<file path="config.mk">
export PLATFORM = ihp-sg13g2
export DESIGN_NAME = cci_mpf_shim_rd_tag_remap
export DESIGN_NICKNAME = d
export VERILOG_FILES = /design/src/rtl/cci_mpf_shim_rd_tag_remap.sv
export SDC_FILE = /design/constraint.sdc
export NUM_CORES = 1
export LEC_CHECK = 0
export BUFFER_PORTS_ARGS = -buffer_cell sg13g2_buf_2
export CAP_MARGIN = 20
export CORE_UTILIZATION = 50
export DETAILED_ROUTE_END_ITERATION = 8
export PLACE_DENSITY = 0.79
export SYNTH_ARGS = -nofsm -noshare
export SYNTH_HDL_FRONTEND = slang
export SYNTH_SLANG_ARGS = --single-unit
export TNS_END_PERCENT = 50
</file>
<file path="constraint.sdc">
create_clock -name clk -period 2.3 [get_ports clk]
set_input_delay 0.69 -clock clk [delete_from_list [all_inputs] [get_ports clk]]
set_output_delay 0.69 -clock clk [all_outputs]
set_load 0.01 [all_outputs]
</file>
<file path="src/rtl/cci_mpf_shim_rd_tag_remap.sv">
// Channel-0 read tag remapper: swaps AFU mdata for a dense internal tag on the
// way to QLP and restores the original mdata on the buffered response.
module cci_mpf_shim_rd_tag_remap #(
   parameter int MDATA_WIDTH       = 13,
   parameter int HDR_OTHER_WIDTH   = 48,
   parameter int CCI_DATA_WIDTH    = 512,
   parameter int N_TAGS            = 64,
   parameter int ALMFULL_THRESHOLD = 4
) (
   input  logic                       clk,
   input  logic                       resetb,
   input  logic                       afu_c0_tx_rd_valid,
   input  logic [MDATA_WIDTH-1:0]     afu_c0_tx_mdata,
   input  logic [HDR_OTHER_WIDTH-1:0] afu_c0_tx_hdr_other,
   output logic                       afu_c0_tx_almfull,
   output logic                       qlp_c0_tx_rd_valid,
   output logic [MDATA_WIDTH-1:0]     qlp_c0_tx_mdata,
   output logic [HDR_OTHER_WIDTH-1:0] qlp_c0_tx_hdr_other,
   input  logic                       qlp_c0_tx_almfull,
   input  logic                       raw_c0_rx_rd_valid,
   input  logic [MDATA_WIDTH-1:0]     raw_c0_rx_mdata,
   input  logic                       buf_c0_rx_rd_valid,
   input  logic [MDATA_WIDTH-1:0]     buf_c0_rx_mdata,
   input  logic [CCI_DATA_WIDTH-1:0]  buf_c0_rx_data,
   output logic                       afu_c0_rx_rd_valid,
   output logic [MDATA_WIDTH-1:0]     afu_c0_rx_mdata,
   output logic [CCI_DATA_WIDTH-1:0]  afu_c0_rx_data,
   output logic                       err_unexpected_rsp
);

   localparam int TAG_BITS = $clog2(N_TAGS);

   logic [N_TAGS-1:0]          busy_q, busy_d;
   logic [TAG_BITS:0]          free_cnt_q, free_cnt_d;
   logic [TAG_BITS-1:0]        alloc_tag;
   logic                       alloc_en, free_en, rsp_bad;
   logic [TAG_BITS-1:0]        rsp_tag, raw_tag;
   logic                       rsp_hi, raw_hi;
   logic                       tx_valid_q;
   logic [TAG_BITS-1:0]        tx_tag_q;
   logic [HDR_OTHER_WIDTH-1:0] tx_hdr_q;
   logic                       err_q;
   logic [MDATA_WIDTH-1:0]     mdata_ram [N_TAGS];
   logic [MDATA_WIDTH-1:0]     rd_mdata_q;

   assign rsp_tag = buf_c0_rx_mdata[TAG_BITS-1:0];
   assign raw_tag = raw_c0_rx_mdata[TAG_BITS-1:0];

   generate
      if (MDATA_WIDTH > TAG_BITS) begin : g_upper
         assign rsp_hi = |buf_c0_rx_mdata[MDATA_WIDTH-1:TAG_BITS];
         assign raw_hi = |raw_c0_rx_mdata[MDATA_WIDTH-1:TAG_BITS];
      end else begin : g_no_upper
         assign rsp_hi = 1'b0;
         assign raw_hi = 1'b0;
      end
   endgenerate

   // Lowest free tag wins; scanning downward leaves the smallest index last.
   always_comb begin
      alloc_tag = '0;
      for (int i = N_TAGS - 1; i >= 0; i--) begin
         if (!busy_q[i]) alloc_tag = TAG_BITS'(i);
      end
   end

   assign alloc_en = afu_c0_tx_rd_valid && (free_cnt_q != '0);
   // Only a response for a live, in-range tag returns it to the pool.
   assign free_en  = buf_c0_rx_rd_valid && !rsp_hi && busy_q[rsp_tag];
   assign rsp_bad  = buf_c0_rx_rd_valid && !free_en;

   always_comb begin
      busy_d = busy_q;
      if (free_en)  busy_d[rsp_tag]   = 1'b0;
      if (alloc_en) busy_d[alloc_tag] = 1'b1;
   end

   always_comb begin
      free_cnt_d = free_cnt_q;
      case ({alloc_en, free_en})
         2'b10:   free_cnt_d = free_cnt_q - (TAG_BITS+1)'(1);
         2'b01:   free_cnt_d = free_cnt_q + (TAG_BITS+1)'(1);
         default: free_cnt_d = free_cnt_q;
      endcase
   end

   always_ff @(posedge clk or negedge resetb) begin
      if (!resetb) begin
         busy_q     <= '0;
         free_cnt_q <= (TAG_BITS+1)'(N_TAGS);
         tx_valid_q <= 1'b0;
         tx_tag_q   <= '0;
         tx_hdr_q   <= '0;
         err_q      <= 1'b0;
      end else begin
         busy_q     <= busy_d;
         free_cnt_q <= free_cnt_d;
         tx_valid_q <= alloc_en;
         if (alloc_en) begin
            tx_tag_q <= alloc_tag;
            tx_hdr_q <= afu_c0_tx_hdr_other;
         end
         err_q      <= err_q | rsp_bad;
      end
   end

   // Tag store; the read is launched from the raw response so it lines up with the buffered one.
   always_ff @(posedge clk) begin
      if (alloc_en) mdata_ram[alloc_tag] <= afu_c0_tx_mdata;
      if (raw_c0_rx_rd_valid && !raw_hi) rd_mdata_q <= mdata_ram[raw_tag];
   end

   assign afu_c0_tx_almfull   = qlp_c0_tx_almfull ||
                                (free_cnt_q <= (TAG_BITS+1)'(ALMFULL_THRESHOLD));
   assign qlp_c0_tx_rd_valid  = tx_valid_q;
   assign qlp_c0_tx_mdata     = MDATA_WIDTH'(tx_tag_q);
   assign qlp_c0_tx_hdr_other = tx_hdr_q;
   assign afu_c0_rx_rd_valid  = buf_c0_rx_rd_valid;
   assign afu_c0_rx_data      = buf_c0_rx_data;
   assign afu_c0_rx_mdata     = rd_mdata_q;
   assign err_unexpected_rsp  = err_q;

   a_no_req_when_full: assert property (@(posedge clk) disable iff (!resetb)
      !(afu_c0_tx_rd_valid && (free_cnt_q == '0)));

endmodule

</file>
==> results of run 1 <==
==> logic make-up after synthesis <==
kind of cell,Yosys count,share of synthesized area
AOI/OAI and AO/OA,184,0.0209
buffers and inverters,994,0.100
xor gates and xnor gates,7,0.00113
and+or+nand+nor,455,0.0449
DFF,972,0.532
other,2,0.000162
muxes,1186,0.301
==> per-stage QoR <==
| stage | hold WS (ns) | TNS (ns) | std cells |
|---|---|---|---|
| 6_report | 0.289 | 0 | 4677 |
| 5_1_grt | 0.301 | -0.960 | 4675 |
| 4_1_cts | 0.284 | 0 | 4638 |
| 3_5_place_dp | 0.282 | -5.57 | 4459 |
| 3_3_place_gp | 0.272 | -1.87 | 4459 |
| 2_1_floorplan | 0.260 | 0 | 4650 |
==> worst max-delay path: cells and delay by family, from the launching register on <==
| kind | cells | cell delay (ns) |
|---|---|---|
| buffers and inverters | 5 | 0.69 |
| DFF | 1 | 0.22 |
| AOI/OAI and AO/OA | 1 | 0.30 |
| muxes | 1 | 0.17 |
| and+or+nand+nor | 6 | 0.76 |
==> cells in the final DEF, fill, tap and decap left out, types with 3 or more instances in the layout <==
cell type and instances:
or2_1 14, nor3_2 6, nor2_2 3, nand2_2 4, or3_1 3, a21o_1 22
tielo 7, buf_16 190, nor4_2 6, buf_8 111, tiehi 845, and4_1 8
dfrbpq_1 967, a21oi_1 33, inv_1 25, buf_2 259, and3_1 3, buf_1 350
nor4_1 5, nor2_1 28, nand2_1 177, a22oi_1 9, and2_1 39, o21ai_1 101
mux2_1 914, or4_1 7, mux4_1 272, nand3_1 44, dfrbpq_2 5, a221oi_1 17
nand4_1 34, nor3_1 18, nor2b_1 14, buf_4 83, nand2b_1 31, xnor2_1 5
nand3b_1 8
==> final timing paths <==
path | endpoint | cells after the start
max | mdata_ram[46][3]$_DFFE_PP_ | 13
min | free_cnt_q[6]$_DFFE_PN1P_ | 1
max reg2reg | mdata_ram[46][3]$_DFFE_PP_ | 13
min reg2reg | free_cnt_q[6]$_DFFE_PN1P_ | 1
max in group asynchronous | busy_q[60]$_DFF_PN0_ | 4
min in group asynchronous | tx_tag_q[4]$_DFFE_PN0P_ | 1
==> area by class of cell <==
class / instances / area share
antenna: 2 / 0.000104
clock buffer: 177 / 0.0770
clock inverter: 1 / 0.000104
inverter: 25 / 0.00130
multi-input combinational: 1832 / 0.317
sequential: 972 / 0.457
tie: 852 / 0.0593
timing repair buffer: 816 / 0.0892
==> power groups by stage <==
stage / logic [uW] / registers (uW) / clock network [uW]
floorplan: 4610 / 25800 / 0
finish: 6190 / 26000 / 16700
global route: 6530 / 26100 / 17200
global placement: 5780 / 26100 / 0
detailed placement: 5860 / 26200 / 0
CTS: 5930 / 26000 / 16600
==> routing by layer <==
| metal | track usage | vias to the layer above |
|---|---|---|
| Metal5 | 0.0267 | - |
| Metal4 | 0.0287 | 274 |
| Metal3 | 0.275 | 1437 |
| Metal2 | 0.319 | 15600 |
| Metal1 | - | 14900 |
==> registers in the layout (all words and copies together) (netlist names) <==
signal	count
afu_c0_rx_mdata	13
tx_tag_q	6
err_unexpected_rsp	1
mdata_ram	832
qlp_c0_tx_hdr_other	48
busy_q	64
free_cnt_q	7
qlp_c0_tx_rd_valid	1
==> repair_timing <==
item                                    CTS  global route
endpoints found under the setup margin   23           628
gates resized for setup                   1            32
pin swaps                                 3            22
setup buffers                             1            37
==> reports/qor.csv, run 1 <==
stage,metric,value,unit
routing,Avg WL per Cell,58.8,um
global_routing,global-route wire length before repair,355,mm
worst_setup_path,Critical Path Most Common Cell,buf_2,
floorplan,Ports,1195,
placed_design,GPL Wtd Cong,0.616,
cells_and_area,Reg area,47600,um^2
routing,Pre-antenna DRT Iters,5,
placed_design,buffers added on ports,163,
hold_path,Min-Delay Path Class,flip-flop to flip-flop,
yosys,#FFs+latches synth,972,
routing,WL Metal3,129,mm
cells_and_area,share of cells above drive strength 1,0.144,
cts,Max clock buf depth,4,
worst_setup_path,Worst setup startpoint,busy_q[49]$_DFF_PN0_,
yosys,cell taking the most area after synthesis,dfrbpq_1,
power_and_ir_drop,cell area power density,468,nW/um^2
routing,Post-Route WL,275,mm
outcome,failing checks,fanout limit,
yosys,Synth Instances,3800,
placed_design,dpl ws,-0.102,ns
yosys,Post-synth top cells,"dfrbpq_1 (972), mux2_1 (914), buf_1 (731), mux4_1 (272), nand2_1 (180)",
power_and_ir_drop,Switching Power,9190,uW
timing,fmax,440,MHz
cells_and_area,Final #Nets,5275,
yosys,Synth Flop Type,dfrbpq_1,
worst_setup_path,Crit path largest cell delay,0.30,ns
timing,max-slew violation count,0,
cells_and_area,fillers,8243,
worst_setup_path,crit path capture type,flip-flop,
timing,fin worst setup slack,0.0260,ns
global_routing,number of global-route vias before repair,33300,
global_routing,initial antenna violation count,2,
routing,Initial DRC Count,2137,
cts,Worst-Skew Late Latency,0.41,ns
cts,clock-pin slew on the worst setup and hold paths,0.02,ns
timing,fin crit period,2.27,ns
global_routing,Total GRT Usage,0.162,
flow_run,max_cap viols,0,
timing,Final Cycle Share,0.989,
routing,WL Metal2,116,mm
routing,Final ANT Viol Nets,0,
floorplan,core area,177000,um^2
timing,Layout Skew,0.0134,ns
power_and_ir_drop,Clock power frac,0.341,
yosys,top post-synthesis cells by area,"dfrbpq_1 (53%), mux2_1 (19%), mux4_1 (12%), buf_1 (5.9%), buf_4 (1.8%)",
routing,DR vias/cell,6.88,
worst_setup_path,peak fanout along the critical path,5,
power_and_ir_drop,Seq pwr share,0.532,
floorplan,tap cells,0,
yosys,Post-Syn Area,89500,um^2
worst_setup_path,crit path kind,flip-flop to flip-flop,
outcome,outcome,"complete, but fails checks",
cells_and_area,area growth from synthesis to layout,16.5,%
worst_setup_path,Worst Setup Start Kind,flip-flop,
cells_and_area,Final Util,0.588,
timing,max-fanout violation count,1,
hold_path,launch point of the worst hold path,free_cnt_q[6]$_DFFE_PN1P_,
cts,Num Clock Sinks,972,
timing,Least-Margin Pin Slew,0.358,ns
global_routing,GRT Residual Overflow,0,
routing,Remaining DRCs,0,
power_and_ir_drop,Total Power,48800,uW
yosys,Synth Area per Inst,23.6,um^2
power_and_ir_drop,"IR drop worst, VDD",0.0164,V
cts,Post-CTS Hold Buffers,0,
yosys,Yosys Warn Count,1,
worst_setup_path,CP cell instances,nand3b_1 -> nand3_1 -> nor4_2 -> or4_1 -> nand4_1 -> buf_2 -> a221oi_1 -> buf_2 -> buf_2 -> nand2_1 -> buf_4 -> buf_2 -> mux2_1,
timing,Slew headroom,0.857,
placed_design,Post-DP HPWL,223,mm
timing,RSZ-0062 raised after global routing,yes,
yosys,Netlist cell types,39,
yosys,Yosys top cell area share,0.532,
power_and_ir_drop,sw frac,0.188,
floorplan,height of the die,458,um
global_routing,largest net degree at the start of global routing,17,
power_and_ir_drop,logic gate share of total power,0.127,
worst_setup_path,CP Data Arrival Time,2.54,ns
floorplan,Die Wd,458,um
cts,clock root cell,buf_16,
floorplan,Initial Util,0.505,
cts,Max H-tree Level,5,
yosys,most frequent cell after synthesis,dfrbpq_1,
timing,"Hold Vio Cnt, Final",0,
floorplan,Die Footprint,210000,um^2
worst_setup_path,critical path required time,2.57,ns
placed_design,area post-placement,95800,um^2
floorplan,Cell Rows,111,
cts,CTS tree,done,
cells_and_area,area of the multi-input gates,33000,um^2
worst_setup_path,R2R Setup Slk,0.03,ns
routing,Metal4 WL post-DR,17.2,mm
power_and_ir_drop,Leak,5.42,uW
cells_and_area,design area,104000,um^2
routing,vias after detailed routing,32200,
timing,Final setup viols,0,
cts,CTS buffer count,171,
power_and_ir_drop,Int Power,39600,uW
worst_setup_path,Critical R2R Launch,busy_q[49]$_DFF_PN0_,
routing,max layer used,Metal5,
yosys,post-synthesis sequential area ratio,0.532,
worst_setup_path,Crit-path slowest cell,a221oi_1,
(Power assumes the default switching activity.)
==> run 2: changes to the inputs <==
Settings changed: BUFFER_PORTS_ARGS -buffer_cell sg13g2_buf_2 to -buffer_cell sg13g2_buf_1, CORE_UTILIZATION 50 to 51, CTS_BUF_LIST set to sg13g2_buf_8, PLACE_DENSITY 0.79 to 0.8.
==> run 2 against run 1 <==
Against the previous run: the flow still finishes with violations (fanout limit); count of clock-buffer cells in the layout did not move; register-to-register slack got worse by 0.02 ns; core utilization fell by 1.3 points; die area fell by 1.8%; non-clock buffer count fell by 44; clock power fell by 40%; critical path depth fell by 1; flip-flop and latch count did not move; clock skew rose by 0.014 ns.
==> reports/qor.csv, run 2 (synthesis results as in run 1) <==
stage,metric,value,unit
routing,Metal4 WL post-DR,16.6,mm
cells_and_area,Final #Nets,5231,
timing,max-slew violation count,0,
worst_setup_path,Critical R2R Launch,busy_q[26]$_DFF_PN0_,
placed_design,buffers added on ports,163,
timing,Least-Margin Pin Slew,0.432,ns
routing,Post-Route WL,270,mm
cells_and_area,area of the multi-input gates,33100,um^2
cells_and_area,"most common cell after layout, fill and taps aside",dfrbpq_1,
power_and_ir_drop,"IR drop worst, VDD",0.0220,V
power_and_ir_drop,Leak,5.34,uW
cts,clock-pin slew on the worst setup and hold paths,0.03,ns
global_routing,global-route wire length before repair,355,mm
worst_setup_path,Worst R2R Path Depth,12,
hold_path,Worst Hold Path EP,free_cnt_q[6]$_DFFE_PN1P_,
worst_setup_path,Critical Path Most Common Cell,buf_1,
cts,CTS buffer count,171,
cells_and_area,area growth from synthesis to layout,11.7,%
cells_and_area,Reg area,47600,um^2
routing,WL Metal2,114,mm
floorplan,core area,174000,um^2
cells_and_area,share of cells above drive strength 1,0.113,
cts,Max clock buf depth,4,
worst_setup_path,critical path required time,2.63,ns
placed_design,placed cells,4435,
timing,Final Cycle Share,0.996,
global_routing,largest net degree at the start of global routing,17,
cells_and_area,"commonest non-fill, non-tap cells in the layout","dfrbpq_1 (961), mux2_1 (914), tiehi (845)",
global_routing,number of global-route vias before repair,32900,
floorplan,Die Footprint,206000,um^2
cts,CTS tree,done,
cts,Num Clock Sinks,972,
worst_setup_path,Worst Setup Start Kind,flip-flop,
cells_and_area,Largest Register,mdata_ram,
floorplan,Die Wd,454,um
cts,Post-CTS Hold Buffers,0,
routing,Pre-antenna DRT Iters,5,
routing,Initial DRC Count,2179,
worst_setup_path,crit path capture type,flip-flop,
power_and_ir_drop,cell area power density,421,nW/um^2
cells_and_area,final std cells w/o fill,4632,
timing,Final setup viols,0,
timing,fmax,437,MHz
worst_setup_path,Worst R2R End,mdata_ram[29][3]$_DFFE_PP_,
worst_setup_path,CP cell instances,buf_1 -> nand4_1 -> nor2_1 -> nand4_1 -> o21ai_1 -> buf_1 -> nand3_1 -> buf_1 -> nor3_2 -> buf_2 -> buf_8 -> mux2_1,
floorplan,height of the die,454,um
timing,fin crit period,2.29,ns
cts,Worst-Skew Late Latency,0.47,ns
routing,Avg WL per Cell,58.3,um
floorplan,tap cells,0,
routing,Final ANT Viol Nets,0,
hold_path,Min-Delay Path Class,flip-flop to flip-flop,
routing,WL Metal3,127,mm
floorplan,Ports,1195,
timing,final setup TNS,0,ns
cells_and_area,fillers,8314,
cts,Max H-tree Level,5,
timing,"Hold Vio Cnt, Final",0,
floorplan,Cell Rows,110,
timing,Layout Skew,0.0271,ns
cts,clock root cell,buf_8,
worst_setup_path,peak fanout along the critical path,8,
placed_design,Post-DP HPWL,224,mm
timing,Slew headroom,0.828,
worst_setup_path,CP Buf/Inv Count,5,
timing,max-fanout violation count,1,
placed_design,GPL Wtd Cong,0.665,
worst_setup_path,Crit-path slowest cell,dfrbpq_1,
routing,vias after detailed routing,31600,
cells_and_area,Largest register FFs,832,
hold_path,Cells on Worst Hold Path,1,
global_routing,GRT Residual Overflow,0,
outcome,outcome,"complete, but fails checks",
global_routing,Total GRT Usage,0.164,
worst_setup_path,crit path kind,flip-flop to flip-flop,
worst_setup_path,R2R Setup Slk,0.01,ns
routing,DR vias/cell,6.82,
timing,RSZ-0062 raised after global routing,yes,
worst_setup_path,Crit path largest cell delay,0.26,ns
worst_setup_path,CP Data Arrival Time,2.62,ns
floorplan,Initial Util,0.514,
outcome,failing checks,fanout limit,
routing,Remaining DRCs,0,
flow_run,max_cap viols,0,
worst_setup_path,CP top delay family,simple AND/OR/NAND/NOR gates,
hold_path,launch point of the worst hold path,free_cnt_q[6]$_DFFE_PN1P_,
global_routing,initial antenna violation count,3,
## run 2: worst max-delay path by stage
| stage | startpoint | to | slack (ns) | cells after the start |
|---|---|---|---|---|
| floorplan | raw_c0_rx_mdata[2] | afu_c0_rx_mdata[0]$_DFFE_PP_ | 0.03 | 7 |
| global placement | buf_c0_rx_mdata[2] | busy_q[34]$_DFF_PN0_ | -0.13 | 13 |
| detailed placement | afu_c0_tx_rd_valid | mdata_ram[29][1]$_DFFE_PP_ | -0.12 | 11 |
| CTS | busy_q[48]$_DFF_PN0_ | mdata_ram[63][4]$_DFFE_PP_ | 0.008 | 12 |
| global route | busy_q[26]$_DFF_PN0_ | mdata_ram[29][7]$_DFFE_PP_ | -0.03 | 12 |
| finish | busy_q[26]$_DFF_PN0_ | mdata_ram[29][3]$_DFFE_PP_ | 0.01 | 12 |
## run 2: power by group
part / switching [uW] / internal [uW] / total (uW)
clock: 4420 / 5680 / 10100
combinational: 2920 / 3050 / 5970
sequential: 739 / 25200 / 26000
total: 8080 / 34000 / 42100
## run 2: cell type report
class	count	share of cell area
multi-input combinational	1832	0.331
clock inverter	1	0.000109
sequential	972	0.476
clock buffer	177	0.0418
tie	852	0.0618
antenna	1	0.0000544
timing repair buffer	772	0.0876
inverter	25	0.00136
## run 2: timing repair
| item | CTS | global route |
|---|---|---|
| setup endpoints to repair | 30 | 516 |
| pin swaps | 1 | 15 |
| resized for setup | 4 | 43 |
| setup buffers | 1 | 17 |
## run 2: through the flow
stage | instance area [um^2] | utilization | setup slack [ns] | hold slack [ns] | power, uW
global route | 100000 | 0.574 | -0.0342 | 0.303 | 43100
global placement | 95400 | 0.548 | -0.127 | 0.270 | 31700
finish | 100000 | 0.574 | 0.0100 | 0.281 | 42100
CTS | 99700 | 0.573 | 0.00842 | 0.284 | 41700
detailed placement | 95400 | 0.548 | -0.124 | 0.276 | 31800
floorplan | 95700 | - | 0.0335 | 0.260 | 30400
## run 2: per-layer routing
layer	GRT usage	up-vias	share of wire
Metal1	-	14800	-
Metal2	0.324	15100	0.42
Metal3	0.279	1431	0.47
Metal4	0.0274	239	0.062
Metal5	0.0260	-	0.046
==> run 3: changes to the inputs <==
--- a/config.mk
+++ b/config.mk
@@ -7,8 +7,8 @@
 export LEC_CHECK = 0
-export BUFFER_PORTS_ARGS = -buffer_cell sg13g2_buf_1
 export CAP_MARGIN = 20
-export CORE_UTILIZATION = 51
+export CORE_UTILIZATION = 55
 export CTS_BUF_LIST = sg13g2_buf_8
 export DETAILED_ROUTE_END_ITERATION = 8
-export PLACE_DENSITY = 0.8
+export DONT_BUFFER_PORTS = 1
+export PLACE_DENSITY = 0.76
 export SYNTH_ARGS = -nofsm -noshare
==> constraint.sdc (replaced) <==
create_clock -name clk -period 2.3 [get_ports clk]
set_input_delay 0.345 -clock clk [delete_from_list [all_inputs] [get_ports clk]]
set_output_delay 0.345 -clock clk [all_outputs]
set_load 0.01 [all_outputs]
==> run 3 against run 2 <==
Against the previous run: the run still ends with fanout limit unresolved; final area down 3.8%; via count down 5.5%; worst setup slack better by 0.057 ns; die area down 6.7%; first-iteration DRC count down 7.6%; fmax up 2.6%; register-to-register slack better by 0.06 ns; count of clock-buffer cells in the layout unchanged; total power down 1.7%; sequential share of layout area up 1.9 points; largest cell class unchanged; largest power group unchanged.
==> reports/qor.csv, run 3 (synthesis results as in run 1) <==
stage,metric,value,unit
outcome,outcome,"complete, but fails checks",
outcome,failing checks,fanout limit,
floorplan,Die Footprint,192000,um^2
worst_setup_path,peak fanout along the critical path,8,
flow_run,max_cap viols,0,
placed_design,Post-DP HPWL,186,mm
worst_setup_path,CP Buf/Inv Count,4,
worst_setup_path,CP cell instances,buf_1 -> nand4_1 -> buf_1 -> nor4_2 -> nand3_1 -> a21oi_2 -> nand3_1 -> nor2_2 -> nand3_1 -> buf_4 -> buf_2 -> mux2_1,
floorplan,Cell Rows,106,
cells_and_area,share of cells above drive strength 1,0.0872,
routing,Metal4 WL post-DR,13.9,mm
global_routing,Total GRT Usage,0.159,
routing,Initial DRC Count,2014,
global_routing,largest net degree at the start of global routing,209,
timing,max-fanout violation count,1,
cts,Max clock buf depth,4,
routing,Post-Route WL,249,mm
floorplan,tap cells,0,
global_routing,number of global-route vias before repair,31000,
routing,DR vias/cell,6.86,
worst_setup_path,Crit path largest cell delay,0.24,ns
worst_setup_path,Worst Setup Start Kind,flip-flop,
timing,fmax,448,MHz
cells_and_area,Final #Nets,4818,
routing,Remaining DRCs,0,
worst_setup_path,CP Data Arrival Time,2.56,ns
cells_and_area,final std cells w/o fill,4351,
timing,"Hold Vio Cnt, Final",0,
floorplan,Initial Util,0.555,
cts,CTS buffer count,171,
cts,Worst-Skew Late Latency,0.46,ns
cells_and_area,area growth from synthesis to layout,7.46,%
routing,WL Metal3,116,mm
placed_design,buffers added on ports,0,
cells_and_area,Largest register FFs,832,
power_and_ir_drop,cell area power density,430,nW/um^2
global_routing,global-route wire length before repair,323,mm
worst_setup_path,crit path capture type,flip-flop,
global_routing,GRT Residual Overflow,0,
timing,Final setup viols,0,
timing,max-slew violation count,0,
cts,Num Clock Sinks,972,
routing,vias after detailed routing,29800,
power_and_ir_drop,"IR drop worst, VDD",0.00575,V
cts,clock root cell,buf_8,
floorplan,Die Wd,438,um
cells_and_area,Largest Register,mdata_ram,
cells_and_area,"most common cell after layout, fill and taps aside",dfrbpq_1,
worst_setup_path,Critical Path Most Common Cell,nand3_1,
timing,Least-Margin Pin Slew,0.656,ns
placed_design,placed cells,3942,
timing,fin crit period,2.23,ns
cts,Max H-tree Level,5,
routing,Final ANT Viol Nets,0,
placed_design,GPL Wtd Cong,0.572,
global_routing,initial antenna violation count,3,
timing,RSZ-0062 raised after global routing,yes,
timing,Final Cycle Share,0.971,
cts,CTS tree,done,
timing,Slew headroom,0.738,
timing,Layout Skew,0.0200,ns
hold_path,Min-Delay Path Class,input port to async pin,
routing,WL Metal2,108,mm
cells_and_area,"commonest non-fill, non-tap cells in the layout","dfrbpq_1 (964), mux2_1 (914), tiehi (845)",
floorplan,core area,161000,um^2
worst_setup_path,critical path required time,2.63,ns
cts,clock-pin slew on the worst setup and hold paths,0.03,ns
worst_setup_path,Crit-path slowest cell,dfrbpq_1,
floorplan,height of the die,438,um
routing,Pre-antenna DRT Iters,4,
routing,Avg WL per Cell,57.2,um
floorplan,Ports,1195,
worst_setup_path,CP top delay family,simple AND/OR/NAND/NOR gates,
power_and_ir_drop,Leak,4.73,uW
power_and_ir_drop,Total Power,41300,uW
worst_setup_path,crit path kind,flip-flop to flip-flop,
run 3: cell types whose count changed in the layout (fill, tap and decap cells not counted), moves of 19 or more:
| cell | before | now |
|---|---|---|
| buf_8 | 281 | 219 |
| buf_16 | 19 | 0 |
| buf_2 | 96 | 54 |
| buf_1 | 476 | 149 |
| antennanp | 1 | 131 |
| buf_4 | 77 | 57 |
| dlygate4sd3_1 | 0 | 57 |
run 3: per-stage QoR:
step,setup TNS (ns),cell area [um^2],utilization,setup slack (ns),hold slack [ns]
CTS,0,94700,0.587,0.00358,0.000812
finish,0,96200,0.596,0.0670,0.0179
global route,-0.286,96200,0.596,-0.0341,0.000758
floorplan,0,95700,-,0.378,0.260
detailed placement,-0.223,89800,0.557,-0.0187,0.283
global placement,-0.421,89800,0.557,-0.0419,0.270
run 3: layer usage:
metal	up-vias	part of all wire	global-route usage
Metal3	1061	0.47	0.271
Metal1	14100	-	-
Metal5	-	0.044	0.0252
Metal4	258	0.056	0.0311
Metal2	14400	0.43	0.312
run 3: final timing paths:
kind / depth (start not counted) / start / slack [ns] / end
max in group asynchronous: 0 / resetb / 2.05 / busy_q[56]$_DFF_PN0_
min in group clk: 1 / afu_c0_tx_mdata[2] / 0.03 / mdata_ram[44][2]$_DFFE_PP_
setup reg to reg: 12 / busy_q[48]$_DFF_PN0_ / 0.07 / mdata_ram[14][11]$_DFFE_PP_
hold / removal: 0 / resetb / 0.02 / qlp_c0_tx_rd_valid$_DFF_PN0_
hold reg to reg: 1 / free_cnt_q[6]$_DFFE_PN1P_ / 0.29 / free_cnt_q[6]$_DFFE_PN1P_
setup / recovery: 12 / busy_q[48]$_DFF_PN0_ / 0.07 / mdata_ram[14][11]$_DFFE_PP_
run 3: repair_timing:
item / 4_1_cts / 5_1_grt
hold buffers: 41 / 16
pin swaps: 3 / 27
setup endpoints to repair: 32 / 581
setup buffers: 4 / 37
endpoints found under the hold margin: 43 / 22
resized for setup: 1 / 43
run 3: power breakdown:
part | switching [uW] | total, uW | internal, uW
Sequential | 902 | 26100 | 25200
Combinational | 2180 | 5020 | 2840
Clock | 4470 | 10200 | 5680
run 3: final cells by class:
class                   count  area (um^2)
inverters                  25          138
fillers                  7451        65200
clock inverters             3         18.1
diodes                    131          713
flip-flops and latches    972        47600
multi-input cells        1832        33000
repair buffers            359         4320
tie cells                 852         6180
clock buffers             177         4170
run 3: worst register-to-register path, stage delays in order (launching register included):
cell,delay [ns]
dfrbpq_1,0.24
buf_1,0.14
nand4_1,0.21
buf_1,0.12
nor4_2,0.18
nand3_1,0.16
a21oi_2,0.15
nand3_1,0.21
nor2_2,0.12
nand3_1,0.11
buf_4,0.13
buf_2,0.17
mux2_1,0.17
